Note: the PDK is modified. The flow below ran on ASAP7 with modified .lib files, in which the cells' delays, pin capacitances and power were randomly rescaled. The results are therefore not those of the original ASAP7. The other PDK files (.lef, .gds, wire RC) are unchanged.

==> src/rtl/bank_scheduler.sv <==
// bank_scheduler: single-bank DRAM command sequencer with an open-page policy,
// down-counter timing (tRCD/tRP/tRAS/tRFC/burst) and periodic refresh.
// A state's command is registered on the edge that leaves that state, so
// commands appear one cycle after the state that produces them.
module bank_scheduler #(
   parameter int ROWS  = 131072,
   parameter int COLS  = 1024,
   parameter int BL    = 8,
   parameter int TRCD  = 4,
   parameter int TRP   = 4,
   parameter int TRAS  = 10,
   parameter int TRFC  = 16,
   parameter int TREFI = 1024
) (
   input  logic                     clk,
   input  logic                     reset_n,
   input  logic                     halt,
   input  logic                     req_valid,
   output logic                     req_ready,
   input  logic                     req_write,
   input  logic [$clog2(ROWS)-1:0]  req_row,
   input  logic [$clog2(COLS)-1:0]  req_col,
   output logic [18:0]              commands,
   output logic [$clog2(ROWS)-1:0]  row,
   output logic [$clog2(COLS)-1:0]  column,
   output logic                     rd_window,
   output logic                     wr_window,
   output logic                     row_open
);

   localparam int RW    = $clog2(ROWS);
   localparam int CW    = $clog2(COLS);
   localparam int M1    = (TRAS > TRFC) ? TRAS : TRFC;
   localparam int M2    = (M1 > BL) ? M1 : BL;
   localparam int M3    = (M2 > TREFI) ? M2 : TREFI;
   localparam int CNT_W = $clog2(M3 + 1);

   // Wait-state loads: a wait state loaded with k lasts k+1 cycles, and the
   // following issue state adds one more cycle before its command appears.
   // TRCD and TRP must therefore be at least 2.
   localparam logic [CNT_W-1:0] CNT_ONE  = CNT_W'(1);
   localparam logic [CNT_W-1:0] TRCD_LD  = CNT_W'(TRCD - 2);
   localparam logic [CNT_W-1:0] TRP_LD   = CNT_W'(TRP - 2);
   localparam logic [CNT_W-1:0] TRAS_LD  = CNT_W'(TRAS - 1);
   localparam logic [CNT_W-1:0] TRFC_LD  = CNT_W'(TRFC - 1);
   localparam logic [CNT_W-1:0] BL_LD    = CNT_W'(BL - 1);
   localparam logic [CNT_W-1:0] TREFI_M1 = CNT_W'(TREFI - 1);

   localparam logic [18:0] CMD_ACT = 19'h40000;
   localparam logic [18:0] CMD_PR  = 19'h00080;
   localparam logic [18:0] CMD_RD  = 19'h00020;
   localparam logic [18:0] CMD_REF = 19'h00008;
   localparam logic [18:0] CMD_WR  = 19'h00002;

   typedef enum logic [3:0] {
      S_IDLE, S_PRE, S_WAIT_RP, S_ACT, S_WAIT_RCD, S_CAS, S_BURST, S_REF, S_WAIT_RFC
   } state_t;

   state_t           state_q, state_d;
   logic [CNT_W-1:0] cnt_q, cnt_d;
   logic [CNT_W-1:0] tras_q, tras_d;
   logic [CNT_W-1:0] timer_q, timer_d;
   logic             ref_pend_q, ref_pend_d;
   logic             ref_path_q, ref_path_d;
   logic             lat_write_q, lat_write_d;
   logic [RW-1:0]    lat_row_q, lat_row_d;
   logic [CW-1:0]    lat_col_q, lat_col_d;
   logic [18:0]      cmd_q, cmd_d;
   logic [RW-1:0]    row_q, row_d;
   logic [CW-1:0]    col_q, col_d;
   logic             rdy_q, rdy_d;
   logic             rd_win_q, rd_win_d;
   logic             wr_win_q, wr_win_d;
   logic             open_q, open_d;
   logic             wrap;

   // Next-state, timing counters and registered command outputs.
   always_comb begin
      state_d     = state_q;
      cnt_d       = cnt_q;
      tras_d      = tras_q;
      timer_d     = timer_q;
      ref_pend_d  = ref_pend_q;
      ref_path_d  = ref_path_q;
      lat_write_d = lat_write_q;
      lat_row_d   = lat_row_q;
      lat_col_d   = lat_col_q;
      cmd_d       = '0;
      row_d       = row_q;
      col_d       = col_q;
      rdy_d       = rdy_q;
      rd_win_d    = rd_win_q;
      wr_win_d    = wr_win_q;
      open_d      = open_q;
      wrap        = (timer_q == TREFI_M1);
      if (!halt) begin
         timer_d    = wrap ? '0 : timer_q + CNT_ONE;
         ref_pend_d = ref_pend_q | wrap;
         if (tras_q != '0) tras_d = tras_q - CNT_ONE;
         case (state_q)
            S_IDLE: begin
               if (rdy_q && req_valid) begin
                  lat_write_d = req_write;
                  lat_row_d   = req_row;
                  lat_col_d   = req_col;
                  rdy_d       = 1'b0;
                  if (open_q && (row_q == req_row)) state_d = S_CAS;
                  else if (open_q)                  state_d = S_PRE;
                  else                              state_d = S_ACT;
               end else if (ref_pend_q) begin
                  rdy_d      = 1'b0;
                  ref_path_d = 1'b1;
                  state_d    = open_q ? S_PRE : S_REF;
               end else begin
                  // Drop ready on the same edge a refresh becomes pending.
                  rdy_d = ~ref_pend_d;
               end
            end
            S_PRE: begin
               if (tras_q == '0) begin
                  cmd_d   = CMD_PR;
                  open_d  = 1'b0;
                  cnt_d   = TRP_LD;
                  state_d = S_WAIT_RP;
               end
            end
            S_WAIT_RP: begin
               if (cnt_q == '0) state_d = ref_path_q ? S_REF : S_ACT;
               else             cnt_d   = cnt_q - CNT_ONE;
            end
            S_ACT: begin
               cmd_d   = CMD_ACT;
               row_d   = lat_row_q;
               open_d  = 1'b1;
               tras_d  = TRAS_LD;
               cnt_d   = TRCD_LD;
               state_d = S_WAIT_RCD;
            end
            S_WAIT_RCD: begin
               if (cnt_q == '0) state_d = S_CAS;
               else             cnt_d   = cnt_q - CNT_ONE;
            end
            S_CAS: begin
               cmd_d    = lat_write_q ? CMD_WR : CMD_RD;
               col_d    = lat_col_q;
               rd_win_d = ~lat_write_q;
               wr_win_d = lat_write_q;
               cnt_d    = BL_LD;
               state_d  = S_BURST;
            end
            S_BURST: begin
               if (cnt_q == '0) begin
                  rd_win_d = 1'b0;
                  wr_win_d = 1'b0;
                  rdy_d    = ~ref_pend_d;
                  state_d  = S_IDLE;
               end else begin
                  cnt_d = cnt_q - CNT_ONE;
               end
            end
            S_REF: begin
               cmd_d   = CMD_REF;
               cnt_d   = TRFC_LD;
               state_d = S_WAIT_RFC;
            end
            S_WAIT_RFC: begin
               if (cnt_q == '0) begin
                  open_d     = 1'b0;
                  ref_path_d = 1'b0;
                  ref_pend_d = wrap;
                  rdy_d      = ~wrap;
                  state_d    = S_IDLE;
               end else begin
                  cnt_d = cnt_q - CNT_ONE;
               end
            end
            default: state_d = S_IDLE;
         endcase
      end
   end

   // State and output registers with asynchronous clear.
   always_ff @(posedge clk or negedge reset_n) begin
      if (!reset_n) begin
         state_q     <= S_IDLE;
         cnt_q       <= '0;
         tras_q      <= '0;
         timer_q     <= '0;
         ref_pend_q  <= 1'b0;
         ref_path_q  <= 1'b0;
         lat_write_q <= 1'b0;
         lat_row_q   <= '0;
         lat_col_q   <= '0;
         cmd_q       <= '0;
         row_q       <= '0;
         col_q       <= '0;
         rdy_q       <= 1'b0;
         rd_win_q    <= 1'b0;
         wr_win_q    <= 1'b0;
         open_q      <= 1'b0;
      end else begin
         state_q     <= state_d;
         cnt_q       <= cnt_d;
         tras_q      <= tras_d;
         timer_q     <= timer_d;
         ref_pend_q  <= ref_pend_d;
         ref_path_q  <= ref_path_d;
         lat_write_q <= lat_write_d;
         lat_row_q   <= lat_row_d;
         lat_col_q   <= lat_col_d;
         cmd_q       <= cmd_d;
         row_q       <= row_d;
         col_q       <= col_d;
         rdy_q       <= rdy_d;
         rd_win_q    <= rd_win_d;
         wr_win_q    <= wr_win_d;
         open_q      <= open_d;
      end
   end

   // Ready is masked by halt so no handshake can complete on a frozen edge.
   assign req_ready = rdy_q & ~halt;
   assign commands  = cmd_q;
   assign row       = row_q;
   assign column    = col_q;
   assign rd_window = rd_win_q;
   assign wr_window = wr_win_q;
   assign row_open  = open_q;

endmodule

==> config.mk <==
export PLATFORM = asap7
export DESIGN_NAME = bank_scheduler
export DESIGN_NICKNAME = d
export VERILOG_FILES = /design/src/rtl/bank_scheduler.sv
export SDC_FILE = /design/constraint.sdc
export NUM_CORES = 1
export LEC_CHECK = 0
export ABC_AREA = 1
export BUFFER_PORTS_ARGS = -buffer_cell BUFx2_ASAP7_75t_R
export CAP_MARGIN = 10
export CELL_PAD_IN_SITES_DETAIL_PLACEMENT = 0
export CELL_PAD_IN_SITES_GLOBAL_PLACEMENT = 2
export CORE_MARGIN = 1.5
export CORE_UTILIZATION = 36
export CORNER = WC
export CTS_CLUSTER_DIAMETER = 30
export DETAILED_ROUTE_END_ITERATION = 7
export GPL_ROUTABILITY_DRIVEN = 0
export GPL_TIMING_DRIVEN = 1
export HOLD_SLACK_MARGIN = 10.0
export PLACE_DENSITY = 0.77
export SETUP_SLACK_MARGIN = 5.0
export SYNTH_ARGS = -nofsm -noshare
export SYNTH_HDL_FRONTEND = slang
export SYNTH_SLANG_ARGS = --single-unit
export WC_NLDM_LIB_FILES = /design/modified/asap7sc7p5t_AO_RVT_SS_nldm_211120.lib /design/modified/asap7sc7p5t_INVBUF_RVT_SS_nldm_220122.lib /design/modified/asap7sc7p5t_OA_RVT_SS_nldm_211120.lib /design/modified/asap7sc7p5t_SIMPLE_RVT_SS_nldm_211120.lib /design/modified/asap7sc7p5t_SEQ_RVT_SS_nldm_220123.lib
==> constraint.sdc <==
# times in ps, capacitances in fF
create_clock -name clk -period 455 [get_ports clk]
set_input_delay 136.5 -clock clk [delete_from_list [all_inputs] [get_ports clk]]
set_output_delay 136.5 -clock clk [all_outputs]
set_load 2 [all_outputs]
==> asap7_excerpts/config.mk <==
# From asap7/config.mk (excerpt)
# A value set with ?= is a default, which the design's own settings replace.
export DONT_USE_CELLS          = *x1p*_ASAP7* *xp*_ASAP7*
export DONT_USE_CELLS          += SDF* ICG*
export MIN_ROUTING_LAYER       ?= M2
export MIN_CLK_ROUTING_LAYER   ?= M4
export MAX_ROUTING_LAYER       ?= M7
==> asap7_excerpts/tech.lef <==
# From asap7/lef/asap7_tech_1x_201209.lef (excerpt)
LAYER M2
  TYPE ROUTING ;
  DIRECTION HORIZONTAL ;
  WIDTH 0.018 ;
  PITCH 0.045 0.036 ;
END M2
LAYER M3
  TYPE ROUTING ;
  DIRECTION VERTICAL ;
  PITCH 0.036 ;
  WIDTH 0.018 ;
END M3
LAYER M4
  TYPE ROUTING ;
  DIRECTION HORIZONTAL ;
  PITCH 0.048 ;
  WIDTH 0.024 ;
END M4
LAYER M5
  TYPE ROUTING ;
  DIRECTION VERTICAL ;
  PITCH 0.048 ;
  WIDTH 0.024 ;
END M5
LAYER M6
  TYPE ROUTING ;
  DIRECTION HORIZONTAL ;
  PITCH 0.064 ;
  WIDTH 0.032 ;
END M6
LAYER M7
  TYPE ROUTING ;
  DIRECTION VERTICAL ;
  PITCH 0.064 ;
  WIDTH 0.032 ;
  TYPE ROUTING ;
  DIRECTION VERTICAL ;
END M7
# From asap7/lef/asap7sc7p5t_28_R_1x_220121a.lef (excerpt)
SITE asap7sc7p5t
  CLASS CORE ;
  SIZE 0.054 BY 0.270 ;
END asap7sc7p5t
==> asap7_excerpts/setRC.tcl <==
# From asap7/setRC.tcl (excerpt)
# Resistance in kohm and capacitance in fF, per um of wire. Final timing uses extracted values instead.
set_layer_rc -layer M2 -resistance 4.62311E-02 -capacitance 1.84542E-01
set_layer_rc -layer M3 -resistance 3.63251E-02 -capacitance 1.53955E-01
set_layer_rc -layer M4 -resistance 2.03083E-02 -capacitance 1.89434E-01
set_layer_rc -layer M5 -resistance 1.93005E-02 -capacitance 1.71593E-01
set_layer_rc -layer M6 -resistance 1.18619E-02 -capacitance 1.76146E-01
set_layer_rc -layer M7 -resistance 1.25311E-02 -capacitance 1.47030E-01
set_wire_rc -signal -resistance 3.23151E-02 -capacitance 1.73323E-01
set_wire_rc -clock -resistance 5.13971E-02 -capacitance 1.44549E-01
==> asap7_excerpts/modified/cells.lib <==
/* modified .lib (not the original values) */
/* Excerpt of the modified library that the flow read. It holds, for a selection of cell families,
   the type with the most instances after synthesis of run 1. It also covers part of the worst setup
   path after layout of run 1. Delay tables are given for some arcs of that path, cut to the rows
   and columns near its slews and loads. Further tables are examples, with their first few index
   points only. All files have the units and conditions of the first. Everything else is left out.
   */
/* /design/modified/asap7sc7p5t_AO_RVT_SS_nldm_211120.lib (modified) */
library (asap7sc7p5t_AO_RVT_SS_nldm_211120) {
  delay_model : table_lookup;
  capacitive_load_unit (1,ff);
  leakage_power_unit : "1pW";
  time_unit : "1ps";
  voltage_unit : "1V";
  input_threshold_pct_fall : 50;
  input_threshold_pct_rise : 50;
  nom_voltage : 0.63;
  output_threshold_pct_fall : 50;
  output_threshold_pct_rise : 50;
  slew_lower_threshold_pct_fall : 10;
  slew_lower_threshold_pct_rise : 10;
  slew_upper_threshold_pct_fall : 90;
  slew_upper_threshold_pct_rise : 90;
  lu_table_template (delay_template_7x7_x1) {
    variable_1 : input_net_transition;
    variable_2 : total_output_net_capacitance;
  }
  power_lut_template (power_template_7x7_x1) {
    variable_1 : input_transition_time;
    variable_2 : total_output_net_capacitance;
  }
  cell (AOI21x1_ASAP7_75t_R) {
    area : 0.11664;
    leakage_power () {
      value : 1175.7;
    }
    pin (Y) {
      direction : output;
      function : "(!A1 * !B) + (!A2 * !B)";
      timing () {
        related_pin : "A1";
        timing_sense : negative_unate;
        timing_type : combinational;
        cell_rise (delay_template_7x7_x1) {
          index_1 ("5, 10");
          index_2 ("0.36, 0.72, 1.44");
          values ( \
            "8.91293, 10.732, 14.2345", \
            "9.79272, 11.625, 15.1782" \
          );
        }
      }
      internal_power () {
        related_pin : "B";
        when : "(!A1 * !A2)";
        rise_power (power_template_7x7_x1) {
          index_1 ("5, 10, 20");
          index_2 ("0.36, 0.72, 1.44");
          values ( \
            "0.190619, 0.192954, 0.195224", \
            "0.187334, 0.188572, 0.191785", \
            "0.183543, 0.184762, 0.186181" \
          );
        }
      }
    }
    pin (A1) {
      direction : input;
      capacitance : 1.19416;
    }
    pin (A2) {
      direction : input;
      capacitance : 1.02701;
    }
    pin (B) {
      direction : input;
      capacitance : 1.23697;
    }
  }
}
/* /design/modified/asap7sc7p5t_INVBUF_RVT_SS_nldm_220122.lib (modified) */
library (asap7sc7p5t_INVBUF_RVT_SS_nldm_211120) {
  lu_table_template (delay_template_7x7_x1) {
    variable_1 : input_net_transition;
    variable_2 : total_output_net_capacitance;
  }
  cell (BUFx2_ASAP7_75t_R) {
    area : 0.0729;
    leakage_power () {
      value : 660.065;
    }
    pin (Y) {
      direction : output;
      function : "A";
    }
    pin (A) {
      direction : input;
      capacitance : 0.653385;
    }
  }
  cell (BUFx3_ASAP7_75t_R) {
    area : 0.08748;
    pin (Y) {
      direction : output;
      function : "A";
      timing () {
        related_pin : "A";
        timing_sense : positive_unate;
        timing_type : combinational;
        cell_rise (delay_template_7x7_x1) {
          index_1 ("20, 40");
          index_2 ("1.44, 2.88");
          values ( \
            "36.3718, 41.3753", \
            "45.3571, 50.4183" \
          );
        }
      }
    }
    pin (A) {
      direction : input;
      capacitance : 0.758142;
    }
  }
  cell (INVx1_ASAP7_75t_R) {
    area : 0.04374;
    leakage_power () {
      value : 289.935;
    }
    pin (Y) {
      direction : output;
      function : "!A";
      timing () {
        related_pin : "A";
        timing_sense : negative_unate;
        timing_type : combinational;
        cell_rise (delay_template_7x7_x1) {
          index_1 ("40, 80");
          index_2 ("0.72, 1.44, 2.88");
          values ( \
            "15.3275, 20.3879, 28.0484", \
            "20.3147, 27.3611, 37.9422" \
          );
        }
      }
    }
    pin (A) {
      direction : input;
      capacitance : 0.630855;
    }
  }
}
/* /design/modified/asap7sc7p5t_OA_RVT_SS_nldm_211120.lib (modified) */
library (asap7sc7p5t_OA_RVT_SS_nldm_211120) {
  lu_table_template (delay_template_7x7_x1) {
    variable_1 : input_net_transition;
    variable_2 : total_output_net_capacitance;
  }
  cell (OA21x2_ASAP7_75t_R) {
    area : 0.10206;
    leakage_power () {
      value : 848.531;
    }
    pin (Y) {
      direction : output;
      function : "(A1 * B) + (A2 * B)";
      timing () {
        related_pin : "A1";
        timing_sense : positive_unate;
        timing_type : combinational;
        cell_rise (delay_template_7x7_x1) {
          index_1 ("5, 10, 20");
          index_2 ("1.44, 2.88");
          values ( \
            "41.6723, 49.6793", \
            "43.7852, 51.8033", \
            "48.5494, 56.5292" \
          );
        }
      }
    }
    pin (A1) {
      direction : input;
      capacitance : 0.687427;
    }
    pin (A2) {
      direction : input;
      capacitance : 0.727518;
    }
    pin (B) {
      direction : input;
      capacitance : 0.712355;
    }
  }
}
/* /design/modified/asap7sc7p5t_SIMPLE_RVT_SS_nldm_211120.lib (modified) */
library (asap7sc7p5t_SIMPLE_RVT_SS_nldm_211120) {
  lu_table_template (delay_template_7x7_x1) {
    variable_1 : input_net_transition;
    variable_2 : total_output_net_capacitance;
  }
  power_lut_template (power_template_7x7_x1) {
    variable_1 : input_transition_time;
    variable_2 : total_output_net_capacitance;
  }
  cell (AND3x1_ASAP7_75t_R) {
    area : 0.08748;
    leakage_power () {
      value : 1010.23;
    }
    pin (Y) {
      direction : output;
      function : "(A * B * C)";
      timing () {
        related_pin : "A";
        timing_sense : positive_unate;
        timing_type : combinational;
        cell_rise (delay_template_7x7_x1) {
          index_1 ("5, 10");
          index_2 ("0.72, 1.44");
          values ( \
            "30.0976, 35.5728", \
            "31.2337, 36.6766" \
          );
        }
      }
    }
    pin (A) {
      direction : input;
      capacitance : 0.548668;
    }
    pin (B) {
      direction : input;
      capacitance : 0.511133;
    }
    pin (C) {
      direction : input;
      capacitance : 0.510343;
    }
  }
  cell (NAND2x1_ASAP7_75t_R) {
    area : 0.08748;
    leakage_power () {
      value : 724.129;
    }
    pin (Y) {
      direction : output;
      function : "(!A) + (!B)";
      timing () {
        related_pin : "A";
        timing_sense : negative_unate;
        timing_type : combinational;
        cell_rise (delay_template_7x7_x1) {
          index_1 ("5, 10");
          index_2 ("0.72, 1.44, 2.88");
          values ( \
            "15.0962, 19.883, 29.2549", \
            "16.7544, 21.5823, 30.9931" \
          );
        }
      }
    }
    pin (A) {
      direction : input;
      capacitance : 1.23012;
    }
    pin (B) {
      direction : input;
      capacitance : 1.22951;
    }
  }
  cell (NOR2x1_ASAP7_75t_R) {
    area : 0.08748;
    leakage_power () {
      value : 825.043;
    }
    pin (Y) {
      direction : output;
      function : "(!A * !B)";
      timing () {
        related_pin : "A";
        timing_sense : negative_unate;
        timing_type : combinational;
        cell_rise (delay_template_7x7_x1) {
          index_1 ("5, 10");
          index_2 ("0.72, 1.44, 2.88");
          values ( \
            "12.1319, 16.1775, 24.1803", \
            "13.5518, 17.6274, 25.6632" \
          );
        }
      }
      internal_power () {
        related_pin : "B";
        rise_power (power_template_7x7_x1) {
          index_1 ("5, 10");
          index_2 ("0.72, 1.44");
          values ( \
            "0.1719, 0.174402", \
            "0.167292, 0.170292" \
          );
        }
      }
    }
    pin (A) {
      direction : input;
      capacitance : 0.855587;
    }
    pin (B) {
      direction : input;
      capacitance : 0.869645;
    }
  }
  cell (OR3x1_ASAP7_75t_R) {
    area : 0.08748;
    leakage_power () {
      value : 612.887;
    }
    pin (Y) {
      direction : output;
      function : "(A) + (B) + (C)";
      timing () {
        related_pin : "A";
        timing_sense : positive_unate;
        timing_type : combinational;
        cell_rise (delay_template_7x7_x1) {
          index_1 ("5, 10");
          index_2 ("0.72, 1.44");
          values ( \
            "21.5609, 27.023", \
            "23.5155, 29.0045" \
          );
        }
      }
    }
    pin (A) {
      direction : input;
      capacitance : 0.664507;
    }
    pin (B) {
      direction : input;
      capacitance : 0.618193;
    }
    pin (C) {
      direction : input;
      capacitance : 0.618823;
    }
  }
  cell (TIEHIx1_ASAP7_75t_R) {
    area : 0.04374;
    leakage_power () {
      value : 0.778679;
    }
    pin (H) {
      direction : output;
      function : "1";
    }
  }
  cell (XOR2x2_ASAP7_75t_R) {
    area : 0.16038;
    leakage_power () {
      value : 1481.19;
    }
    pin (Y) {
      direction : output;
      function : "(A * !B) + (!A * B)";
      timing () {
        related_pin : "A";
        timing_sense : positive_unate;
        timing_type : combinational;
        when : "!B";
        cell_rise (delay_template_7x7_x1) {
          index_1 ("5, 10");
          index_2 ("1.44, 2.88, 5.76");
          values ( \
            "26.8892, 31.8592, 40.4226", \
            "28.0748, 33.0342, 41.5915" \
          );
        }
      }
    }
    pin (A) {
      direction : input;
      capacitance : 1.16074;
    }
    pin (B) {
      direction : input;
      capacitance : 1.23458;
    }
  }
}
/* /design/modified/asap7sc7p5t_SEQ_RVT_SS_nldm_220123.lib (modified) */
library (asap7sc7p5t_SEQ_RVT_SS_nldm_220123) {
  lu_table_template (delay_template_7x7) {
    variable_1 : input_net_transition;
    variable_2 : total_output_net_capacitance;
  }
  power_lut_template (passive_power_template_7x1) {
    variable_1 : input_transition_time;
  }
  cell (DFFASRHQNx1_ASAP7_75t_R) {
    area : 0.37908;
    leakage_power () {
      value : 2402.63;
    }
    pin (QN) {
      direction : output;
      function : "IQN";
      timing () {
        related_pin : "CLK";
        timing_sense : non_unate;
        timing_type : rising_edge;
        cell_fall (delay_template_7x7) {
          index_1 ("80, 160");
          index_2 ("1.44, 2.88");
          values ( \
            "146.01, 164.346", \
            "166.218, 184.547" \
          );
        }
      }
    }
    pin (CLK) {
      direction : input;
      capacitance : 0.598895;
      internal_power () {
        when : "(!D * !RESETN * !SETN * !QN)";
        rise_power (passive_power_template_7x1) {
          index_1 ("5, 10, 20");
          values ( \
            "0.222881, 0.221231, 0.218616" \
          );
        }
      }
    }
    pin (D) {
      direction : input;
      capacitance : 0.728379;
    }
    pin (RESETN) {
      direction : input;
      capacitance : 0.971554;
    }
    pin (SETN) {
      direction : input;
      capacitance : 1.41645;
    }
    ff (IQN,IQNN) {
      clear : "!SETN";
      clocked_on : "CLK";
      next_state : "!D";
      preset : "!RESETN";
    }
  }
}
Results with the modified .lib:
# After elaboration in Yosys (flattened, before gate mapping)
# Index checks and enable logic that the tools add are counted.
[classes]
bitwise_logic = 6
reduce_logical = 24
eq_ne = 20
muxes = 36
n_addsub = 3
[ops]
columns = ["operator", "count"]
rows = [
  ["$pmux 19 s4", 1],
  ["$mux 11", 5],
  ["$pmux 11 s5", 1],
  ["$pmux 4 s8", 1],
  ["$mux 4", 6],
  ["$logic_not 11->1", 2],
  ["$sub 11x1->11 const B", 2],
  ["$mux 19", 1],
  ["$eq 17x17->1", 1],
  ["$eq 4x3->1 const B", 4],
  ["$ne 2x2->1 const B", 8],
  ["$reduce_and 4->1", 3],
  ["$add 11x1->11 const B", 1],
  ["$eq 11x10->1 const B", 1],
  ["$reduce_bool 11->1", 1],
  ["$mux 1", 10],
  ["$mux 3", 3],
  ["$eq 4x2->1 const B", 2],
  ["$mux 8", 1],
  ["$mux 6", 1],
  ["$pmux 1 s2", 3],
  ["$pmux 1 s3", 2],
  ["$reduce_and 2->1", 3],
  ["$reduce_and 3->1", 2],
  ["17 further kinds", 24],
]
[word_totals]
out_inout_bits = 50
regBits = 117

# Logic depth before layout (Yosys ltp)
# Gate-level depths: netlist of run 1.
[logic_depth]
ltp_word = 6
mapped_depth = 9
mapped_depth_nobuf = 9

# Least setup slack after synthesis of run 1
# No wires, ideal clock.
[synth_path]
path_type = "flip-flop to flip-flop"
startpoint = "register tras_q[0]"
endpoint = "register cnt_q[2]"
setup_time_ps = 45.3
path_buffers = 1
slack_ps = -29.6
stages_incl_launch_ff = 9
t_arrival_ps = 439.2
cell_sequence = "DFFASRHQNx1 -> NAND2x2 -> NOR2x2 -> NAND2x2 -> NOR3x1 -> AOI21x1 -> BUFx6f -> NOR3x1 -> NOR2x2"
[synth_via]
elab_chain_len = 3
[synth_lines]
columns = ["element", "line", "source"]
rows = [
  ["from (decl)", "61", "logic [CNT_W-1:0] tras_q, tras_d;"],
  ["from (signal assigned)", "204", "tras_q <= tras_d;"],
  ["$logic_not 11->1", "120", "if (tras_q == '0) begin"],
  ["$ne 2x2->1 (no source line)", "-", ""],
  ["$reduce_and 4->1 (no source line)", "-", ""],
  ["to (signal assigned)", "203", "cnt_q <= cnt_d;"],
  ["to (decl)", "60", "logic [CNT_W-1:0] cnt_q, cnt_d;"],
]
# No other way between the ends.
# A chain may end at the register's enable or synchronous reset.

# Worst setup path in the final report of run 1
[layout_path]
startpoint = "register row_q[13] (netlist: row[13])"
endpoint = "output port row[13]"
[layout_lines]
columns = ["element", "line", "source"]
rows = [
  ["from (decl)", "69", "logic [RW-1:0] row_q, row_d;"],
  ["from (signal assigned)", "212", "row_q <= row_d;"],
  ["to (decl)", "24", "output logic [$clog2(ROWS)-1:0] row,"],
]
# No word-level cell between the ends.

# Use of the excerpt's cells after synthesis of run 1
[synth_cells_by_type]
columns = ["lib_cell", "count", "total_area_um2"]
rows = [
  ["DFFASRHQNx1", 103, 39.045],
  ["INVx1", 103, 4.505],
  ["NOR2x1", 62, 5.424],
  ["NAND2x1", 49, 4.287],
  ["AOI21x1", 47, 5.482],
  ["OA21x2", 29, 2.960],
  ["XOR2x2", 28, 4.491],
  ["AND3x1", 24, 2.100],
  ["BUFx2", 16, 1.166],
  ["BUFx3", 2, 0.175],
  ["OR3x1", 1, 0.087],
  ["TIEHIx1", 1, 0.044],
  ["types not in the excerpt (26)", 137, 17.963],
  ["total", 602, 87.728],
]

# Worst setup path after layout of run 1, arc by arc
# Loads are pin plus wire capacitance. Wire resistance can move a delay away from a plain table lookup.
[layout_launch]
path_type = "flip-flop to output port"
launch_clk_at_ps = 158.6
[layout_path_arcs]
columns = ["lib_cell", "arc", "edge_in_out", "wire_delay_in_ps", "input_slew_ps", "output_load_fF", "arc_delay_ps", "t_out_ps"]
rows = [
  ["DFFASRHQNx1", "CLK to QN", "rise to fall", 0.0, 94.4, 1.94, 155.9, 314.5],
  ["INVx1", "A to Y", "fall to rise", 0.2, 65.8, 1.54, 25.5, 340.3],
  ["BUFx3", "A to Y", "rise to rise", 0.1, 30.5, 2.28, 43.9, 384.3],
]
[layout_capture]
t_arrival_ps = 384.6
t_required_ps = 318.5
slack_ps = -66.1

Results with the modified .lib:
==> impl_metrics.tcl, run 1 <==
set metrics [dict create \
    status "complete, but fails checks" \
    violations "negative setup slack" \
    io_pins 82 \
    finalPower_mw 1.49 \
    cap_violations 0 \
    hp-class "in2reg" \
    wl_m4_um 143 \
    netlist.area_leader.share 0.445 \
    num_vias 6444 \
    layout-drive-gt1-share 0.465 \
    via_per_inst 5.99 \
    die_h_um 18.6 \
    syn_area_um2 87.7 \
    drc 0 \
    powerDensity_nw_per_um2 12100 \
    ys_ff_latch 103 \
    grt_usage 0.0698 \
    endpoint "row[13]" \
    synthTopCellsByArea "DFFASRHQNx1 45%, AOI21x1 6.2%, NOR2x1 6.2%" \
    setup_ws_ps -66.1 \
    ys_warn_count 1 \
    netlist-cell-type-count 38 \
    peakVddDrop_v 0.00417 \
    cp_top_family "flip-flops" \
    p_leak_nw 648 \
    worst-path-stages 2 \
    clockBufferDepth 2 \
    drv_slew 0 \
    synthCells 602 \
    std_cell_rows 57 \
    ys_seq_area_frac 0.445 \
    grt_pass1_vias 6243 \
    die_w_um 18.6 \
    wl_per_cell_um 1.83 \
    fmax_mhz 1920 \
    synth_top_cell_by_area "DFFASRHQNx1" \
    startpoint "row[13]$_DFFE_PN0P_" \
    slowest_stage "DFFASRHQNx1" \
    rsz0062_at_grt "true" \
    nets 988 \
    worst_slew_pin_slew_ps 214 \
    fin_crit_sh 1.15 \
    syn2layout_area_growth_pct 40.6 \
    routed_wl_um 1970 \
    wl_m2_um 751 \
    root_buffer "BUFx4" \
    finalHoldViolations 0 \
    cts_made_buffers 9 \
    path_clk_slew_ps 94 \
    h-tree-depth 3 \
    final_util 0.515 \
    clk_latency_ps 159 \
    slew_headroom 0.330 \
    drtAntennaViolNets 0 \
    ys_async_sr_fraction 1.00 \
    worstPathCellList "INVx1, BUFx3" \
    insertedDiodeCount 0 \
    min_period_ps 521 \
    arrival_ps 385 \
    m3_length_um 1020 \
    initial_core_util 0.367 \
    dieArea_um2 346 \
    cts_sinks 103 \
    path_buf_inv 2 \
    overflow 0 \
    syn-mean-instance-area_um2 0.146 \
    synth_commonest_cells "103 x DFFASRHQNx1, 103 x INVx1, 62 x NOR2x1, 49 x NAND2x1, 47 x AOI21x1" \
    cts_tree "done" \
    synthFlopType "DFFASRHQNx1" \
    hpwl_um 1290 \
    first_pass_iters 3 \
    setup_viol 90 \
    path_max_fanout 2 \
    io_buffers 67 \
    end_kind "output port" \
    worst_setup_path_start_kind "flop" \
    reg2reg_depth 8 \
    drt_iter0_drc 126 \
    max_stage_delay_ps 156 \
    reg2reg_slack_ps -48 \
    cp.required_ps 319 \
    grt_max_degree 43 \
    reg2reg_from "state_q[0]$_DFFE_PN0P_" \
    r2r_end "cnt_q[4]$_DFFE_PN0P_" \
    grt_pass1_wl_um 3110 \
    coreArea_um2 239 \
    worst_clock_skew_ps 15.9 \
    timing_worst_setup_path_type "reg2out" \
]
-- worst min path at each step --
stage,from,endpoint,slack (ps),depth (start not counted)
floorplan,timer_q[3]$_DFFE_PN0N_,timer_q[3]$_DFFE_PN0N_,100,1
global placement,timer_q[3]$_DFFE_PN0N_,timer_q[3]$_DFFE_PN0N_,102,1
detailed placement,timer_q[3]$_DFFE_PN0N_,timer_q[3]$_DFFE_PN0N_,104,1
CTS,reset_n,cnt_q[6]$_DFFE_PN0P_,11,2
global route,req_col[0],lat_col_q[0]$_DFFE_PN0P_,10,3
finish,req_row[13],lat_row_q[13]$_DFFE_PN0P_,22,3
-- state kept, by name, indices dropped and copies added, names as in the netlist, 4 cells and up --
name	count
cnt_q	11
timer_q	11
tras_q	11
state_q	4
row	17
lat_row_q	17
lat_col_q	10
commands	5
column	10
-- routing by layer --
layer / vias up / share of wire / global-route usage
M3: 271 / 0.52 / 0.147
M5: 0 / 0.028 / 0.0181
M2: 3653 / 0.38 / 0.157
M6: 0 / 0 / 0
M4: 61 / 0.073 / 0.0169
M1: 2459 / - / -
M7: - / 0 / 0
-- kinds of logic after synthesis --
kind of cell / after synthesis / synth area share
flip-flops: 103 / 0.445
AND/OR/NAND/NOR: 191 / 0.225
XOR/XNOR: 32 / 0.0585
other: 2 / 0.000997
buffers and inverters: 143 / 0.106
AO/OA/AOI/OAI: 131 / 0.164
-- worst register-to-register path: cells and delay by family, from the launching register on --
family          cells  stage delay (ps)
simple gates        5              134
buf+inv             2              141
compound gates      1               45
flops               1              153
-- final cells by class --
type,instances,area (um2)
Inverter,109,5.00
Tap cell,114,3.32
Timing Repair Buffer,251,22.1
Fill cell,1240,116
Clock buffer,9,0.919
Sequential cell,103,39.0
Multi-Input combinational cell,365,46.2
Tie cell,117,5.12
Clock inverter,7,1.68
-- layout by cell type (no fill, tap or decap), types with 3 or more instances in the layout --
| cell type | count |
|---|---|
| NOR3x1 | 3 |
| AND3x4 | 11 |
| AND3x1 | 20 |
| AND2x4 | 3 |
| NAND2x2 | 14 |
| TIELOx1 | 14 |
| BUFx2 | 172 |
| INVx1 | 99 |
| NOR3x2 | 15 |
| AOI21x1 | 47 |
| AO21x1 | 38 |
| NOR2x2 | 48 |
| BUFx4 | 10 |
| AND2x2 | 8 |
| BUFx6f | 18 |
| DFFASRHQNx1 | 103 |
| XOR2x2 | 28 |
| NAND2x1 | 38 |
| TIEHIx1 | 103 |
| XNOR2x2 | 4 |
| AOI22x1 | 10 |
| OA21x2 | 29 |
| AND3x2 | 4 |
| BUFx3 | 47 |
| BUFx4f | 4 |
| BUFx12f | 8 |
| INVx2 | 6 |
| AO31x2 | 3 |
| NOR2x1 | 31 |
-- power breakdown --
| group | leakage (nW) | switching, mW | internal (mW) |
|---|---|---|---|
| combinational | 474 | 0.474 | 0.416 |
| clock | 14.6 | 0.111 | 0.0473 |
| sequential | 159 | 0.0837 | 0.361 |
-- stage by stage --
stage | instance area (um2) | setup WS, ps | TNS (ps) | hold WS (ps) | std cells
final | 123 | -66.1 | -2992 | 22.4 | 1075
after global routing | 123 | -85.1 | -4131 | 10.4 | 1075
after CTS | 121 | -75.7 | -2844 | 10.7 | 1043
after detailed placement | 104 | -56.0 | -1542 | 104 | 925
after global placement | 104 | -51.8 | -1238 | 102 | 925
after floorplan | 94.4 | -23.8 | -643 | 99.8 | 717
-- repair_timing --
item	4_1_cts	5_1_grt
setup endpoints to repair	122	106
pin swaps	24	13
endpoints found under the hold margin	66	12
setup buffers	58	26
gates resized for setup	122	12
cloned	17	1
hold buffers	29	8
Note: power is estimated with default switching activity, not from simulation.
==> inputs of run 2 (changes only) <==
--- a/config.mk
+++ b/config.mk
@@ -5,7 +5,6 @@
 export SDC_FILE = /design/constraint.sdc
 export NUM_CORES = 1
 export LEC_CHECK = 0
-export ABC_AREA = 1
 export BUFFER_PORTS_ARGS = -buffer_cell BUFx2_ASAP7_75t_R
 export CAP_MARGIN = 10
 export CELL_PAD_IN_SITES_DETAIL_PLACEMENT = 0
==> constraint.sdc (replaced) <==
# times in ps, capacitances in fF
create_clock -name clk -period 455 [get_ports clk]
set_input_delay 22.75 -clock clk [delete_from_list [all_inputs] [get_ports clk]]
set_output_delay 22.75 -clock clk [all_outputs]
set_load 2 [all_outputs]
Results with the modified .lib:
==> run 2 against run 1 <==
Compared with the run above: the flow still finishes with violations (negative setup slack); global-route usage grew 0.32 points; cell count decreased by 4.6%; synthesized cell count shrank 12%; combinational power down 26%; power shrank 18%; non-clock buffer count increased by 41; count of clock-buffer cells in the layout is the same; register-to-register slack got worse by 55 ps.
==> impl_metrics.tcl, run 2 <==
set metrics [dict create \
    ys_ff_latch 103 \
    syn2layout_area_growth_pct 42.1 \
    grt_pass1_vias 6090 \
    path_max_fanout 6 \
    synth_commonest_cells "103 x DFFASRHQNx1, 59 x INVx1, 45 x OA21x2, 40 x NAND2x1, 39 x AO21x1" \
    worst_clock_skew_ps 15.3 \
    hpwl_um 1240 \
    wl_per_cell_um 1.89 \
    synth_top_cell_by_area "DFFASRHQNx1" \
    ys_warn_count 1 \
    clk_latency_ps 153 \
    cap_violations 0 \
    via_per_inst 6.24 \
    syn-mean-instance-area_um2 0.150 \
    status "complete, but fails checks" \
    drt_iter0_drc 145 \
    netlist.area_leader.share 0.488 \
    powerDensity_nw_per_um2 10800 \
    io_pins 82 \
    hp-class "in2async" \
    die_h_um 17.9 \
    grt_usage 0.0730 \
    drc 0 \
    cts_tree "done" \
    end_kind "flop" \
    synthFlopType "DFFASRHQNx1" \
    root_buffer "BUFx4" \
    p_leak_nw 581 \
    min_period_ps 558 \
    num_vias 6405 \
    drtAntennaViolNets 0 \
    reg2reg_from "state_q[1]$_DFFE_PN0P_" \
    finalHoldViolations 0 \
    fin_crit_sh 1.23 \
    arrival_ps 672 \
    worst_slew_pin_slew_ps 178 \
    synthCells 532 \
    overflow 0 \
    h-tree-depth 3 \
    worst_setup_path_start_kind "flop" \
    clockBufferDepth 2 \
    max_stage_delay_ps 154 \
    dpl_cell_area_um2 96.0 \
    insertedDiodeCount 0 \
    die_w_um 17.9 \
    path_buf_inv 2 \
    coreArea_um2 217 \
    ys_seq_area_frac 0.488 \
    violations "negative setup slack" \
    layout-drive-gt1-share 0.484 \
    netlist-cell-type-count 37 \
    nets 945 \
    cp.required_ps 569 \
    layout_common_cells "248 x BUFx2, 103 x DFFASRHQNx1, 103 x TIEHIx1, 56 x INVx1, 47 x OA21x2" \
    synthTopCellsByArea "DFFASRHQNx1 49%, OA21x2 5.7%, XOR2x2 4.4%" \
    std_cell_rows 54 \
    timing_worst_setup_path_type "reg2reg" \
    rsz0062_at_grt "true" \
    grt_pass1_wl_um 3060 \
    final_common_cell "BUFx2" \
    cts_made_buffers 9 \
    cp_top_family "compound AO/OA/AOI/OAI gates" \
    syn_area_um2 80.0 \
    reg2reg_depth 7 \
    finalPower_mw 1.23 \
    setup_ws_ps -103 \
    worstPathCellList "BUFx6f, NAND2x2, OR3x1, OA21x2, OAI21x1, BUFx3, AOI211x1" \
    synth_most_common_cell "DFFASRHQNx1" \
    dp_worst_setup_slack_ps -89.4 \
    initial_core_util 0.370 \
    setup_viol 88 \
    io_buffers 67 \
    reg2reg_slack_ps -103 \
    path_clk_slew_ps 76 \
    slew_headroom 0.444 \
    grt_max_degree 46 \
    drv_slew 0 \
    finalInstanceArea_um2 114 \
    cts_sinks 103 \
    ys_async_sr_fraction 1.00 \
    dieArea_um2 321 \
    first_pass_iters 4 \
    slowest_stage "DFFASRHQNx1" \
    routed_wl_um 1940 \
    fin_setup_tns_ps -4443 \
    fmax_mhz 1790 \
    r2r_end "cnt_q[0]$_DFFE_PN0P_" \
    peakVddDrop_v 0.00318 \
]
-- run 2: power by group --
group / leakage [nW] / switching [mW] / internal (mW)
Clock: 10.8 / 0.0980 / 0.0404
Combinational: 418 / 0.334 / 0.324
Sequential: 152 / 0.0735 / 0.357
Total: 581 / 0.505 / 0.721
-- run 2: repair_timing --
| action | 4_1_cts | 5_1_grt |
|---|---|---|
| pin swaps | 31 | 22 |
| endpoints found under the hold margin | 154 | 1 |
| cloned | 15 | 1 |
| setup buffers | 14 | 4 |
| hold buffers | 123 | 1 |
| endpoints found under the setup margin | 93 | 94 |
-- run 2: worst max path at each step --
| stage | from | endpoint | slack, ps | cells after the start |
|---|---|---|---|---|
| after floorplan | state_q[1]$_DFFE_PN0P_ | cnt_q[2]$_DFFE_PN0P_ | -97 | 6 |
| after global placement | state_q[1]$_DFFE_PN0P_ | cnt_q[3]$_DFFE_PN0P_ | -84 | 6 |
| after detailed placement | state_q[1]$_DFFE_PN0P_ | cnt_q[3]$_DFFE_PN0P_ | -89 | 6 |
| after CTS | state_q[1]$_DFFE_PN0P_ | cnt_q[0]$_DFFE_PN0P_ | -92 | 7 |
| after global routing | state_q[1]$_DFFE_PN0P_ | cnt_q[0]$_DFFE_PN0P_ | -109 | 7 |
| final | state_q[1]$_DFFE_PN0P_ | cnt_q[0]$_DFFE_PN0P_ | -103 | 7 |
-- run 2: cells by family after synthesis --
family,after synthesis,share of synthesized area
buffers and inverters,105,0.0845
AO/OA/AOI/OAI,138,0.187
AND/OR/NAND/NOR,157,0.185
XOR/XNOR,27,0.0541
flip-flops,103,0.488
other,2,0.00109
-- run 2: area by class of cell --
| type | instances | area [um2] |
|---|---|---|
| tap | 108 | 3.15 |
| sequential | 103 | 39.0 |
| clock inverter | 7 | 1.15 |
| timing repair buffer | 292 | 25.5 |
| inverter | 61 | 2.86 |
| tie | 117 | 5.12 |
| fill | 1083 | 103 |
| multi-input combinational | 329 | 36.0 |
| clock buffer | 9 | 0.919 |
-- run 2: through the flow --
stage | std cells | hold WS, ps | utilization
after floorplan | 647 | -13.7 | -
after global placement | 854 | 54.9 | 0.443
after detailed placement | 854 | 55.1 | 0.443
after CTS | 1020 | 13.4 | 0.520
after global routing | 1026 | 10.5 | 0.525
final | 1026 | 14.8 | 0.525
-- run 2: worst reg2reg max path, stage delays in order, from the launching register on --
cell,delay (ps)
DFFASRHQNx1,154
BUFx6f,67
NAND2x2,23
OR3x1,45
OA21x2,83
OAI21x1,67
BUFx3,64
AOI211x1,20
-- run 2: per-layer routing --
| metal | wire length (um) | GRT usage |
|---|---|---|
| M4 | 145 | 0.0200 |
| M2 | 733 | 0.161 |
| M5 | 59 | 0.0171 |
| M6 | 0 | 0 |
| M3 | 1010 | 0.156 |
| M7 | 0 | 0 |
==> inputs of run 3 (changes only) <==
--- a/config.mk
+++ b/config.mk
@@ -19,6 +19,7 @@
 export HOLD_SLACK_MARGIN = 10.0
 export PLACE_DENSITY = 0.77
 export SETUP_SLACK_MARGIN = 5.0
+export SKIP_LAST_GASP = 1
 export SYNTH_ARGS = -nofsm -noshare
 export SYNTH_HDL_FRONTEND = slang
 export SYNTH_SLANG_ARGS = --single-unit
Results with the modified .lib:
==> run 3 against run 2 <==
Compared with the run above: sequential power about the same; via count down 0.16%; largest cell class unchanged; critical path depth unchanged; the run still ends with negative setup slack unresolved; final area about the same; hold slack worse by 0.37 ps; die area unchanged; global-route usage about the same.
==> impl_metrics.tcl, run 3 (same netlist as run 2, synthesis figures left out) <==
set metrics [dict create \
    status "complete, but fails checks" \
    violations "negative setup slack" \
    holdWs_ps 14.4 \
    min_period_ps 558 \
    io_buffers 67 \
    cp.required_ps 568 \
    worst_slew_pin_slew_ps 181 \
    timing_worst_setup_path_type "reg2reg" \
    reg2reg_slack_ps -103 \
    root_buffer "BUFx4" \
    r2r_end "cnt_q[0]$_DFFE_PN0P_" \
    reg2reg_from "state_q[1]$_DFFE_PN0P_" \
    finalHoldViolations 0 \
    insertedDiodeCount 0 \
    arrival_ps 671 \
    wl_per_cell_um 1.89 \
    layout_common_cells "249 x BUFx2, 103 x DFFASRHQNx1, 103 x TIEHIx1, 56 x INVx1, 47 x OA21x2" \
    grt_pass1_vias 6085 \
    powerDensity_nw_per_um2 10800 \
    cap_violations 0 \
    cts_sinks 103 \
    hpwl_um 1240 \
    nets 945 \
    setup_viol 89 \
    grt_max_degree 46 \
    io_pins 82 \
    p_leak_nw 580 \
    worst_setup_path_start_kind "flop" \
    fin_crit_sh 1.23 \
    dp_cells 854 \
    via_per_inst 6.23 \
    path_max_fanout 6 \
    die_w_um 17.9 \
    reg2reg_depth 7 \
    end_kind "flop" \
    slew_headroom 0.434 \
    std_cell_rows 54 \
    final_common_cell "BUFx2" \
    die_h_um 17.9 \
    peakVddDrop_v 0.00319 \
    cts_tree "done" \
    fmax_mhz 1790 \
    drc 0 \
    finalPower_mw 1.23 \
    drtAntennaViolNets 0 \
    initial_core_util 0.370 \
    final_cells 1026 \
    first_pass_iters 4 \
    h-tree-depth 3 \
    routed_wl_um 1940 \
    grt_pass1_wl_um 3050 \
    cts_made_buffers 9 \
    drt_iter0_drc 159 \
    grt_usage 0.0728 \
    worst_clock_skew_ps 15.0 \
    fillers 1083 \
    syn2layout_area_growth_pct 42.0 \
    overflow 0 \
    num_vias 6395 \
    path_clk_slew_ps 76 \
    dieArea_um2 321 \
    hp-class "in2async" \
    setup_ws_ps -103 \
    drv_slew 0 \
    coreArea_um2 217 \
    clk_latency_ps 153 \
    rsz0062_at_grt "true" \
    layout-drive-gt1-share 0.484 \
    clockBufferDepth 2 \
]
## run 3: area by class of cell
class                   count  area [um2]  area share
inverters                  61        2.86      0.0251
repair buffers            292        25.4       0.224
flip-flops and latches    103        39.0       0.344
multi-input cells         329        36.0       0.316
well taps                 108        3.15      0.0277
tie cells                 117        5.12      0.0450
clock inverters             7        1.15      0.0101
clock buffers               9       0.919     0.00808
## run 3: routing by layer
layer / GRT usage / routed length, um / part of all wire / vias to the layer above
M6: 0 / 0 / 0 / 0
M4: 0.0200 / 138 / 0.071 / 66
M5: 0.0171 / 61 / 0.031 / 0
M1: - / - / - / 2418
M3: 0.155 / 1000 / 0.52 / 341
M2: 0.161 / 736 / 0.38 / 3570
M7: 0 / 0 / 0 / -
## run 3: worst max-delay path by stage
stage                                      start                   end  slack (ps)  cells past startpoint
after floorplan           state_q[1]$_DFFE_PN0P_  cnt_q[2]$_DFFE_PN0P_         -97                      6
after global placement    state_q[1]$_DFFE_PN0P_  cnt_q[3]$_DFFE_PN0P_         -84                      6
after detailed placement  state_q[1]$_DFFE_PN0P_  cnt_q[3]$_DFFE_PN0P_         -89                      6
after CTS                 state_q[3]$_DFFE_PN0P_  cnt_q[6]$_DFFE_PN0P_         -92                      6
after global routing      state_q[1]$_DFFE_PN0P_  cnt_q[0]$_DFFE_PN0P_        -109                      7
final                     state_q[1]$_DFFE_PN0P_  cnt_q[0]$_DFFE_PN0P_        -103                      7
## run 3: what timing repair did
action,CTS,global route
endpoints found under the hold margin,154,1
setup buffers,14,4
pin swaps,29,20
cloned,15,1
hold buffers,123,1
setup endpoints to repair,93,94
## run 3: report_power, final
part	internal [mW]	switching, mW	total, mW
Sequential	0.357	0.0735	0.431
Clock	0.0404	0.0980	0.138
Combinational	0.323	0.334	0.657
Total	0.721	0.505	1.23
## run 3: worst max-delay path, stage by stage (launching register included)
cell         delay (ps)
DFFASRHQNx1         154
BUFx6f               66
NAND2x2              21
OR3x1                45
OA21x2               82
OAI21x1              66
BUFx3                63
AOI211x1             21
## run 3: through the flow
stage                     cell area [um2]  TNS (ps)  setup WS [ps]   util
after floorplan                      87.0     -6039          -97.0      -
after global placement               96.0     -5000          -83.9  0.443
after detailed placement             96.0     -5170          -89.4  0.443
after CTS                             112     -4452          -91.9  0.519
after global routing                  114     -5685           -109  0.525
final                                 114     -4470           -103  0.525
